[src/rtl/logic_unit_pkg.sv]
// Shared op codes and parameter limits for the bitwise logic unit and its users.
package logic_unit_pkg;

  localparam logic [2:0] OP_AND  = 3'b000;
  localparam logic [2:0] OP_OR   = 3'b001;
  localparam logic [2:0] OP_NOT  = 3'b010;
  localparam logic [2:0] OP_NAND = 3'b011;
  localparam logic [2:0] OP_NOR  = 3'b100;
  localparam logic [2:0] OP_XOR  = 3'b101;
  localparam logic [2:0] OP_XNOR = 3'b110;
  localparam logic [2:0] OP_PASS = 3'b111;

  localparam int WIDTH_MIN  = 1;
  localparam int WIDTH_MAX  = 32;
  localparam int STAGES_MIN = 1;
  localparam int STAGES_MAX = 4;

endpackage

[src/rtl/logic_op_core.sv]
// Combinational eight-way bitwise operator on WIDTH-bit operands.
// Zero latency; no flow control, output follows inputs.
module logic_op_core
  import logic_unit_pkg::*;
#(
  parameter int WIDTH = 8
) (
  input  logic [2:0]       iOp,
  input  logic [WIDTH-1:0] iA,
  input  logic [WIDTH-1:0] iB,
  output logic [WIDTH-1:0] oY
);

  always_comb begin
    oY = iA;
    case (iOp)
      OP_AND:  oY = iA & iB;
      OP_OR:   oY = iA | iB;
      OP_NOT:  oY = ~iA;
      OP_NAND: oY = ~(iA & iB);
      OP_NOR:  oY = ~(iA | iB);
      OP_XOR:  oY = iA ^ iB;
      OP_XNOR: oY = ~(iA ^ iB);
      OP_PASS: oY = iA;
      default: oY = iA;
    endcase
  end

endmodule

[src/rtl/logic_unit_pipe.sv]
// Pipelined bitwise logic unit with accumulator and zero/parity flags.
// Latency STAGES cycles, one op per cycle; no backpressure, results cannot stall.
module logic_unit_pipe
  import logic_unit_pkg::*;
#(
  parameter int WIDTH  = 8,
  parameter int STAGES = 2
) (
  input  logic             iClk,
  input  logic             iRst,
  input  logic             iValid,
  input  logic [2:0]       iOp,
  input  logic [WIDTH-1:0] iA,
  input  logic [WIDTH-1:0] iB,
  input  logic             iAcc,
  input  logic             iClr,
  output logic             oValid,
  output logic [WIDTH-1:0] oY,
  output logic             oZero,
  output logic             oParity,
  output logic [WIDTH-1:0] oAcc
);

  if (WIDTH < WIDTH_MIN || WIDTH > WIDTH_MAX || STAGES < STAGES_MIN || STAGES > STAGES_MAX) begin : gBadParam
    $error("logic_unit_pipe: WIDTH or STAGES out of range");
  end

  logic [WIDTH-1:0] accQ;
  logic [WIDTH-1:0] accOperand;
  logic [WIDTH-1:0] bOperand;
  logic [WIDTH-1:0] opResult;

  // A clear in the same cycle as an accumulate op zeroes the operand, not just the register.
  assign accOperand = iClr ? '0 : accQ;
  assign bOperand   = iAcc ? accOperand : iB;

  logic_op_core #(
    .WIDTH (WIDTH)
  ) uOpCore (
    .iOp (iOp),
    .iA  (iA),
    .iB  (bOperand),
    .oY  (opResult)
  );

  always_ff @(posedge iClk or posedge iRst) begin
    if (iRst) begin
      accQ <= '0;
    end else if (iValid && iAcc) begin
      accQ <= opResult;
    end else if (iClr) begin
      accQ <= '0;
    end
  end

  // Index 0 is the unregistered stage-1 input; index k is the output of stage k.
  logic [STAGES:0]            validChain;
  logic [STAGES:0][WIDTH-1:0] dataChain;

  assign validChain[0] = iValid;
  assign dataChain[0]  = opResult;

  for (genvar k = 1; k <= STAGES; k++) begin : gStage
    logic             validQ;
    logic [WIDTH-1:0] dataQ;

    always_ff @(posedge iClk or posedge iRst) begin
      if (iRst) begin
        validQ <= 1'b0;
        dataQ  <= '0;
      end else begin
        validQ <= validChain[k-1];
        if (validChain[k-1]) begin
          dataQ <= dataChain[k-1];
        end
      end
    end

    assign validChain[k] = validQ;
    assign dataChain[k]  = dataQ;
  end

  assign oValid  = validChain[STAGES];
  assign oY      = dataChain[STAGES];
  assign oZero   = ~|oY;
  assign oParity = ^oY;
  assign oAcc    = accQ;

endmodule

[config.mk]
export PLATFORM = ihp-sg13g2
export DESIGN_NAME = logic_unit_pipe
export DESIGN_NICKNAME = d
export VERILOG_FILES = /design/src/rtl/logic_unit_pkg.sv /design/src/rtl/logic_op_core.sv /design/src/rtl/logic_unit_pipe.sv
export SDC_FILE = /design/constraint.sdc
export NUM_CORES = 1
export LEC_CHECK = 0
export BUFFER_PORTS_ARGS = -buffer_cell sg13g2_buf_2
export CELL_PAD_IN_SITES_DETAIL_PLACEMENT = 1
export CELL_PAD_IN_SITES_GLOBAL_PLACEMENT = 1
export CORE_UTILIZATION = 46
export DETAILED_ROUTE_END_ITERATION = 8
export HOLD_SLACK_MARGIN = 0.15
export PLACE_DENSITY = 0.88
export SLEW_MARGIN = 30
export SYNTH_ARGS = -nofsm -noshare
export SYNTH_HDL_FRONTEND = slang
export SYNTH_SLANG_ARGS = --single-unit
[constraint.sdc]
create_clock -name iClk -period 1.2 [get_ports iClk]
set_input_delay 0.06 -clock iClk [delete_from_list [all_inputs] [get_ports iClk]]
set_output_delay 0.06 -clock iClk [all_outputs]
set_load 0.005 [all_outputs]
==> key figures, run 1 <==
Status
  – Outcome: finished clean

Floorplanning
  – Site row count: 20
  – TAP cells: 0
  – Die Footprint: between 10000 and 15000 µm²
  – Die H: ~120 µm
  – Die W: roughly 120 µm
  – Core Box Area: 6024 µm²
  – IO Pins: between 40 and 50
  – Initial core utilization: 0.4910

Critical path
  – FF-to-FF Start: oAcc[6]
  – Critical Path RT: between 1 and 1.5 ns
  – R2r worst-path depth: 5
  – Worst-path fanout max: 3
  – Reg-to-Reg End: oAcc[6]
  – CP endpoint: oAcc[6]
  – R2r setup slk: 0.21 ns
  – Worst setup SP type: register
  – Worst EP arrival: 1.07 ns
  – Crit. End Element: register
  – CP startpoint: oAcc[6]
  – Setup CP Type: reg -> reg

Finish
  – Synth-to-layout area growth: 16.26%
  – Fin util: 0.5708
  – Ant diodes: 0
  – Share of layout cells above drive strength 1: 0.2083
  – Final Cell Area: approximately 3400 µm²
  – Final net count: approximately 260

Synth
  – Cell variety after synth: 25
  – Share of the synthesized area in the top cell type: 0.4307
  – Post-synthesis sequential area ratio: 0.4307
  – Synthesized area per cell: 16.16 µm²
  – Most common cell in the netlist: dfrbpq_1
  – Flops & latches, synth: 26
  – Synth top area cells: dfrbpq_1 (43%), mux2_1 (11%), nand2b_1 (4.6%), a21oi_1 (4.3%), o21ai_1 (4.3%)
  – Yosys top cell by area: dfrbpq_1
  – Post-synthesis instance total: ~180
  – Post-synth top flop: dfrbpq_1
  – Synth cell count leaders: dfrbpq_1 (26), mux2_1 (18), nand2_1 (16)
  – Netlist Area Pre-Place: 2957 µm²
  – Syn nets: 207
  – YS warnings: 1

Clock tree
  – CTS HTree Levels: 2
  – Post-CTS Setup Bufs: 0
  – Post-CTS sizing: 0
  – CTS Root Cell: buf_4
  – CTS tree: built
  – Clock transition at path regs: around 0.05 ns
  – Cts hold-fix bufs: 2
  – Clock Latency Late Sink: around 0.19 ns
  – Max Buffers Root-to-Sink: 2
  – Num CTS Buffers: 5
  – Clock Sink Count: 26

Global routing
  – Metal3 Use GR: 0.09496
  – Metal4 global-route usage: 0
  – GRT overflow: 0
  – Vias in the first global route: 1513
  – First-pass GRT wire length: ~9.8 mm
  – Initial antenna violation count: 0
  – Gr busiest metal: Metal2
  – Largest net degree at the start of global routing: 9
  – GR Util Metal2: 0.1865
  – Total GRT Usage: 0.06755

Detailed routing
  – Via-per-instance ratio: a little over 6
  – Final wirelength: around 6 mm
  – DRC violations left: 0
  – Vias: 1453
  – Avg WL per Cell: 25.70 µm
  – DRT Pass-1 Iters: 5
  – DRT iter0 DRCs: 69
  – DRT antenna net count: 0

Timing
  – Worst slew pin tran: between 0.3 and 0.4 ns
  – Final Max Tran Viols: 0
  – Worst slew margin: 0.8787
  – RSZ-0062 raised after global routing: false
  – Final setup viols: 0
  – Fmax: 1006 MHz
  – Hold Vio Cnt, Final: 0
  – Max-fanout violation count: 0
  – Fin crit share: 0.8286
  – Min Hold Slack: roughly 0.16 ns
  – Post-layout min period: roughly 0.99 ns
  – Clock skew: between 0.003 and 0.004 ns
  – Setup TNS: 0 ns

Min path
  – Hold crit path type: in -> async

Placed design
  – DP HPWL: 5.078 mm
  – I/O Buffers: 42
  – Placed cell areas: between 3000 and 4000 µm²
  – Gpl congestion: approximately 0.48

Power
  – Pwr/cell area: a little over 600 nW/µm²
  – Standby leakage power: approximately 160 nW
  – VDD IR max: 2.125 mV
  – Overall Power: ~2.1 mW

Run
  – Total of max-cap violations: 0
report_power, final:
group | switching (mW) | internal [mW]
Sequential | 0.0574 | 1.29
Combinational | 0.195 | 0.243
Clock | 0.175 | 0.159
Total | 0.428 | 1.69
how the worst min path moves through the flow:
| stage | endpoint | slack, ns | cells past startpoint |
|---|---|---|---|
| global route | oY[3] | 0.17 | 2 |
| finish | oY[3] | 0.16 | 2 |
| detailed placement | oValid | 0.28 | 1 |
| global placement | oValid | 0.28 | 1 |
| CTS | oY[3] | 0.16 | 2 |
| floorplan | gStage[1].validQ | 0.09 | 0 |
critical path: stages (launching register included):
cell      delay (ns)
dfrbpq_1        0.21
nand3b_1        0.15
nand2_2         0.08
mux2_1          0.11
nand4_1         0.17
mux2_1          0.16
cells by family (layout without fill, tap and decap cells):
group                     after synthesis  after routing  synth area share
AOI/OAI and AO/OA                      29             29           0.08956
xor gates and xnor gates                7              7           0.03436
buffers and inverters                  14             71           0.05337
DFF                                    26             26            0.4307
muxes                                  18             18            0.1104
and+or+nand+nor                        89             89            0.2816
metrics by stage:
stage          std cells  worst slack [ns]
5_1_grt              240            0.1272
3_5_place_dp         231            0.1727
3_3_place_gp         231            0.2287
2_1_floorplan        183            0.3787
4_1_cts              240            0.2069
6_report             240            0.2057
routing by layer:
| layer | wire [µm] | vias up |
|---|---|---|
| Metal2 | 3543 | 659 |
| Metal5 | 0 | - |
| Metal4 | 158 | 0 |
| Metal1 | - | 768 |
| Metal3 | 2467 | 26 |
flip-flops by register name, indices dropped and copies added, names as in the netlist:
name / count
gStage.dataQ: 8
oValid: 1
oAcc: 8
oY: 8
gStage.validQ: 1
area by class of cell:
cell class	instances	area (µm²)
Fill cell	416	2586
Clock buffer	5	72.58
Sequential cell	26	1274
Inverter	3	16.33
Multi-Input combinational cell	143	1526
Clock inverter	2	10.89
Timing Repair Buffer	61	538.9
layout by cell type (no fill, tap or decap), drive strengths merged:
cell type    synthesis  routed
inv                  3       5
and4                 7       7
nand2               17      17
o21ai               14      14
nor2b                9       9
nor3                 2       2
a22oi                1       1
nand4                2       2
nor2                15      15
dlygate4sd3          0       2
nor4                 2       2
xnor2                6       6
nand3                9       9
xor2                 1       1
mux2                18      18
dfrbpq              26      26
nand3b               8       8
and2                 2       2
a21oi               14      14
buf                 11      64
nand2b              16      16
Power figures use the tool's default switching activity.
==> run 2, diff against run 1 <==
- ABC_AREA: default -> 1
- CORE_UTILIZATION: 46 -> 43
- PLACE_DENSITY: 0.88 -> 0.83
- clock period: 1.2 -> 1 ns (I/O delays scaled with it)
==> run 2 against run 1 <==
Against the previous run:
- final area increased by 25%
- non-clock buffer count grew 7
- critical endpoint unchanged
- largest power group unchanged
- count of clock-buffer cells in the layout stayed put
- die area up 22%
- via count increased by 37%
==> key figures, run 2 <==
Timing
  – Post-layout min period: approximately 0.95 ns
  – Worst setup margin: 0.04906 ns
  – Fmax: roughly 1100 MHz
  – Final Max Tran Viols: 0
  – Worst slew pin tran: between 0.3 and 0.4 ns
  – Clock skew: about 0.0025 ns
  – Worst slew margin: 0.8521
  – Fin crit share: 0.9509
  – RSZ-0062 raised after global routing: true
  – Max-fanout violation count: 0
  – Hold Vio Cnt, Final: 0
  – Final setup viols: 0

Floorplanning
  – Site row count: 23
  – TAP cells: 0
  – Die W: between 100 and 150 µm
  – Core Box Area: ~8000 µm²
  – Initial core utilization: 0.4566
  – Die H: ~130 µm
  – IO Pins: between 40 and 50
  – Die Footprint: roughly 16000 µm²

Detailed routing
  – DRT Pass-1 Iters: 4
  – DRT iter0 DRCs: approximately 100
  – Via-per-instance ratio: roughly 5.6
  – DRT antenna net count: 0
  – Final wirelength: between 8 and 9 mm
  – Vias: roughly 2000
  – Avg WL per Cell: around 23 µm
  – DRC violations left: 0

Critical path
  – Critical Path RT: roughly 1.1 ns
  – R2r worst-path depth: 8
  – Worst EP arrival: 1.04 ns
  – Worst-path fanout max: 4
  – FF-to-FF Start: oAcc[6]
  – Crit. End Element: register
  – Setup CP Type: reg -> reg
  – Worst setup SP type: register
  – Reg-to-Reg End: oAcc[6]
  – R2r setup slk: 0.05 ns

Placed design
  – Placed cell areas: slightly above 4000 µm²
  – Gpl congestion: ~0.47
  – Setup WS pre-CTS: -0.07238 ns
  – Placed Cells: about 340
  – DP HPWL: 6.448 mm
  – I/O Buffers: 42

Finish
  – Synth-to-layout area growth: 18.30%
  – Post-route insts no fill: around 360
  – Most frequent cells in the layout: nand2_1 (85), buf_2 (45), nand3_1 (44), nand2_2 (40), o21ai_1 (24)
  – Layout fillers: 625
  – Share of layout cells above drive strength 1: 0.3521
  – Final Cell Area: roughly 4300 µm²
  – Ant diodes: 0
  – Most common cell after layout, fill and taps aside: nand2_1
  – Final net count: approximately 380

Clock tree
  – CTS HTree Levels: 2
  – Clock Latency Late Sink: around 0.20 ns
  – Clock transition at path regs: about 0.050 ns
  – Clock Sink Count: 26
  – Max Buffers Root-to-Sink: 2
  – CTS Root Cell: buf_4
  – CTS tree: built
  – Num CTS Buffers: 5

Synth
  – Synth top area cells: dfrbpq_1 (35%), nand2_1 (20%), nand3_1 (11%), nand2_2 (8.1%), o21ai_1 (6.0%)
  – Synth cell count leaders: nand2_1 (98), nand3_1 (44), nand2_2 (27)
  – Share of the synthesized area in the top cell type: 0.3500
  – Cell variety after synth: 20
  – Flops & latches, synth: 26
  – Post-synth top flop: dfrbpq_1
  – Netlist Area Pre-Place: roughly 3600 µm²
  – YS warnings: 1
  – Synthesized area per cell: roughly 13 µm²
  – Yosys top cell by area: dfrbpq_1
  – Post-synthesis instance total: 288
  – Post-synthesis sequential area ratio: 0.3500
  – Most common cell in the netlist: nand2_1
  – Syn nets: approximately 310

Power
  – Standby leakage power: roughly 210 nW
  – Pwr/cell area: around 620 nW/µm²
  – Sw Ratio: 0.2392
  – Clk pwr share: 0.159
  – Comb power frac: 0.242
  – Internal: approximately 2.0 mW
  – VDD IR max: 10.36 mV
  – Part of the power in registers: 0.599
  – Switching pwr: 0.6407 mW
  – Overall Power: approximately 2.7 mW

Global routing
  – GRT overflow: 0
  – Gr busiest metal: Metal2
  – Total GRT Usage: 0.07178
  – Metal4 global-route usage: 0
  – Largest net degree at the start of global routing: 9
  – GR Util Metal2: 0.1852
  – Vias in the first global route: 2209
  – Metal3 Use GR: 0.1107
  – First-pass GRT wire length: 13.27 mm
  – Initial antenna violation count: 0

Min path
  – Hold crit path type: in -> async

Run
  – Total of max-cap violations: 0

Status
  – Outcome: finished clean
-- run 2: kinds of logic (layout without fill, tap and decap cells) --
| logic type | count (synthesis) | count (layout) | share of synthesized area |
|---|---|---|---|
| compound gates | 32 | 32 | 0.07976 |
| buf+inv | 33 | 100 | 0.08574 |
| flops | 26 | 26 | 0.3500 |
| xor+xnor | 7 | 7 | 0.02792 |
| simple gates | 190 | 190 | 0.4566 |
-- run 2: repair_timing --
| action | in CTS | in global routing |
|---|---|---|
| setup endpoints to repair | 0 | 13 |
| resized for setup | 0 | 18 |
| hold endpoints to repair | 6 | 0 |
| hold buffers | 2 | 0 |
| setup buffers | 0 | 4 |
-- run 2: area by class of cell --
| cell class | count | area, µm² | share of cell area |
|---|---|---|---|
| multi-input cells | 229 | 2107 | 0.4893 |
| clock inverters | 2 | 10.89 | 0.002528 |
| flip-flops and latches | 26 | 1281 | 0.2975 |
| clock buffers | 5 | 72.58 | 0.01686 |
| inverters | 25 | 168.7 | 0.03919 |
| repair buffers | 68 | 665.9 | 0.1547 |
-- run 2: critical path, cell delays in order, from the launching register on --
cell      delay (ns)
dfrbpq_2        0.19
nand3_1         0.07
nand3_1         0.20
nand2_1         0.09
o21ai_1         0.07
nor2_2          0.07
nand2_2         0.07
nand2_2         0.04
nand2_2         0.04
-- run 2: power by group through the flow --
| stage | logic (mW) | clock network (mW) | registers, mW |
|---|---|---|---|
| floorplan | 0.377 | 0 | 1.61 |
| global placement | 0.608 | 0 | 1.62 |
| detailed placement | 0.624 | 0 | 1.62 |
| CTS | 0.633 | 0.432 | 1.60 |
| global route | 0.730 | 0.465 | 1.62 |
| finish | 0.647 | 0.427 | 1.60 |
-- run 2: worst max path at each step --
stage             from                  to  slack (ns)
2_1_floorplan  oAcc[0]             oAcc[0]        0.22
3_3_place_gp    iOp[1]  gStage[1].dataQ[0]       -0.04
3_5_place_dp    iOp[1]             oAcc[4]       -0.07
4_1_cts        oAcc[0]  gStage[1].dataQ[0]        0.04
5_1_grt        oAcc[6]             oAcc[6]       -0.05
6_report       oAcc[6]             oAcc[6]        0.05
-- run 2: per-stage QoR --
stage | util | hold slack [ns] | setup TNS, ns
floorplan | - | 0.08223 | 0
global route | 0.5402 | 0.1883 | -0.2199
detailed placement | 0.5145 | 0.2055 | -0.8192
CTS | 0.5290 | 0.1869 | 0
global placement | 0.5145 | 0.2046 | -0.1955
finish | 0.5402 | 0.1874 | 0
-- run 2: routing by layer --
layer / share of wire / up-vias / wire, µm
Metal1: - / 1078 / -
Metal2: 0.56 / 897 / 4554
Metal3: 0.43 / 21 / 3474
Metal4: 0.013 / 0 / 106
Metal5: 0 / - / 0
==> run 3, diff against run 2 <==
--- a/constraint.sdc
+++ b/constraint.sdc
@@ -3,2 +3,2 @@
 set_output_delay 0.05 -clock iClk [all_outputs]
-set_load 0.005 [all_outputs]
+set_load 0.02 [all_outputs]
==> run 3 against run 2 <==
Against the previous run:
- clock power barely moved
- maximum frequency did not move
- non-clock buffer count unchanged
- first-iteration DRC count decreased by 2.0%
- core utilization about the same
- combinational power up 11%
- worst hold slack improved by 0.00083 ns
- die area did not move
- wire length is essentially flat
- register-to-register slack about the same
- critical path depth is the same
- count of clock-buffer cells in the layout stayed put
- largest cell class unchanged
- largest power group unchanged
==> key figures, run 3 (synthesis results as in run 2) <==
Detailed routing
  – Vias: slightly below 2000
  – Avg WL per Cell: around 23 µm
  – DRT Pass-1 Iters: 4
  – DR WL Metal4: about 100 µm
  – Final wirelength: between 8 and 9 mm
  – DRT antenna net count: 0
  – WL Metal3: between 3 and 4 mm
  – Wl on Metal2: roughly 4.6 mm
  – DRT iter0 DRCs: 100
  – Via-per-instance ratio: 5.600
  – DRC violations left: 0

Power
  – Part of the power in registers: 0.584
  – Switching pwr: just over 0.7 mW
  – Clk pwr share: 0.155
  – Overall Power: approximately 2.8 mW
  – Sw Ratio: 0.2581
  – Standby leakage power: 210.9 nW
  – Internal: between 2 and 2.5 mW
  – Pwr/cell area: between 600 and 700 nW/µm²
  – VDD IR max: approximately 10 mV
  – Comb power frac: 0.261

Timing
  – Final Max Tran Viols: 0
  – Fmax: approximately 1100 MHz
  – Worst slew margin: 0.8521
  – Max-fanout violation count: 0
  – RSZ-0062 raised after global routing: true
  – Hold Vio Cnt, Final: 0
  – Clock skew: 0.002475 ns
  – Fin crit share: 0.9509
  – Min Hold Slack: 0.1883 ns
  – Post-layout min period: 0.9509 ns
  – Final setup viols: 0
  – Worst slew pin tran: 0.3709 ns
  – Setup TNS: 0 ns

Global routing
  – Vias in the first global route: approximately 2200
  – First-pass GRT wire length: ~13 mm
  – Initial antenna violation count: 0
  – GRT overflow: 0
  – Largest net degree at the start of global routing: 9
  – Total GRT Usage: 0.07178

Critical path
  – CP peak stage delay: about 0.20 ns
  – Critical path buffers and inverters: 0
  – Setup CP Type: reg -> reg
  – CP cell instances: nand3_1, nand3_1, nand2_1, o21ai_1, nor2_2, nand2_2, nand2_2, nand2_2
  – Crit. End Element: register
  – Worst path slowest cell: nand3_1
  – Top delay family on crit path: simple AND/OR/NAND/NOR gates
  – CP most frequent cell: nand2_2
  – Worst EP arrival: 1.04 ns
  – Worst-path fanout max: 4
  – Critical Path RT: roughly 1.1 ns
  – Worst setup SP type: register

Clock tree
  – CTS HTree Levels: 2
  – CTS Root Cell: buf_4
  – Clock Sink Count: 26
  – CTS tree: built
  – Max Buffers Root-to-Sink: 2
  – Num CTS Buffers: 5
  – Clock Latency Late Sink: about 0.2 ns
  – Clock transition at path regs: ~0.050 ns

Placed design
  – Gpl congestion: approximately 0.47
  – Placed Cells: between 300 and 400
  – DP HPWL: ~6.4 mm
  – I/O Buffers: 42

Floorplanning
  – Core Box Area: approximately 8000 µm²
  – Die H: 127 µm
  – Initial core utilization: 0.4566
  – Die W: about 130 µm
  – Die Footprint: 16130 µm²
  – IO Pins: 43
  – TAP cells: 0
  – Site row count: 23

Finish
  – Most common cell after layout, fill and taps aside: nand2_1
  – Most frequent cells in the layout: nand2_1 (85), buf_2 (45), nand3_1 (44), nand2_2 (40), o21ai_1 (24)
  – Fin util: 0.5406
  – Share of layout cells above drive strength 1: 0.3577
  – Ant diodes: 0
  – Post-route insts no fill: about 360
  – Synth-to-layout area growth: 18.39%
  – Final net count: approximately 380

Min path
  – Hold crit path type: in -> async

Run
  – Total of max-cap violations: 0

Status
  – Outcome: finished clean
[run 3: path summary, 6_finish.rpt]
check	depth (start not counted)	start	endpoint	slack [ns]
hold / removal	2	iRst	gStage[1].dataQ[5]	0.19
max in group asynchronous	3	iRst	oY[2]	0.57
setup reg to reg	8	oAcc[6]	oAcc[6]	0.05
min in group iClk	5	iClr	oAcc[1]	0.23
setup / recovery	8	oAcc[6]	oAcc[6]	0.05
hold reg to reg	2	gStage[1].dataQ[7]	oY[7]	0.30
[run 3: per-layer routing]
layer,share of wire,global-route usage
Metal5,0,0
Metal4,0.013,0
Metal3,0.43,0.1107
Metal2,0.56,0.1852
[run 3: through the flow]
stage / area [µm²] / setup WS, ns
2_1_floorplan: 3640 / 0.1523
3_3_place_gp: 4101 / -0.03849
3_5_place_dp: 4101 / -0.07238
4_1_cts: 4217 / 0.03783
5_1_grt: 4309 / -0.04809
6_report: 4309 / 0.04906
[run 3: what timing repair did]
item,CTS,global route
endpoints found under the hold margin,6,0
hold buffers,2,0
endpoints found under the setup margin,0,14
gates resized for setup,0,20
setup buffers,0,4
[run 3: layout make-up]
class,count,area [µm²]
fill,623,3661
sequential,26,1285
inverter,25,168.7
timing repair buffer,68,665.9
clock inverter,2,10.89
clock buffer,5,72.58
multi-input combinational,229,2107
[run 3: power by group through the flow]
stage                     Combinational (mW)  Clock (mW)  Sequential (mW)
after floorplan                        0.403           0             1.66
after global placement                 0.679           0             1.62
after detailed placement               0.695           0             1.62
after CTS                              0.704       0.432             1.60
after global routing                   0.802       0.465             1.62
final                                  0.719       0.427             1.61
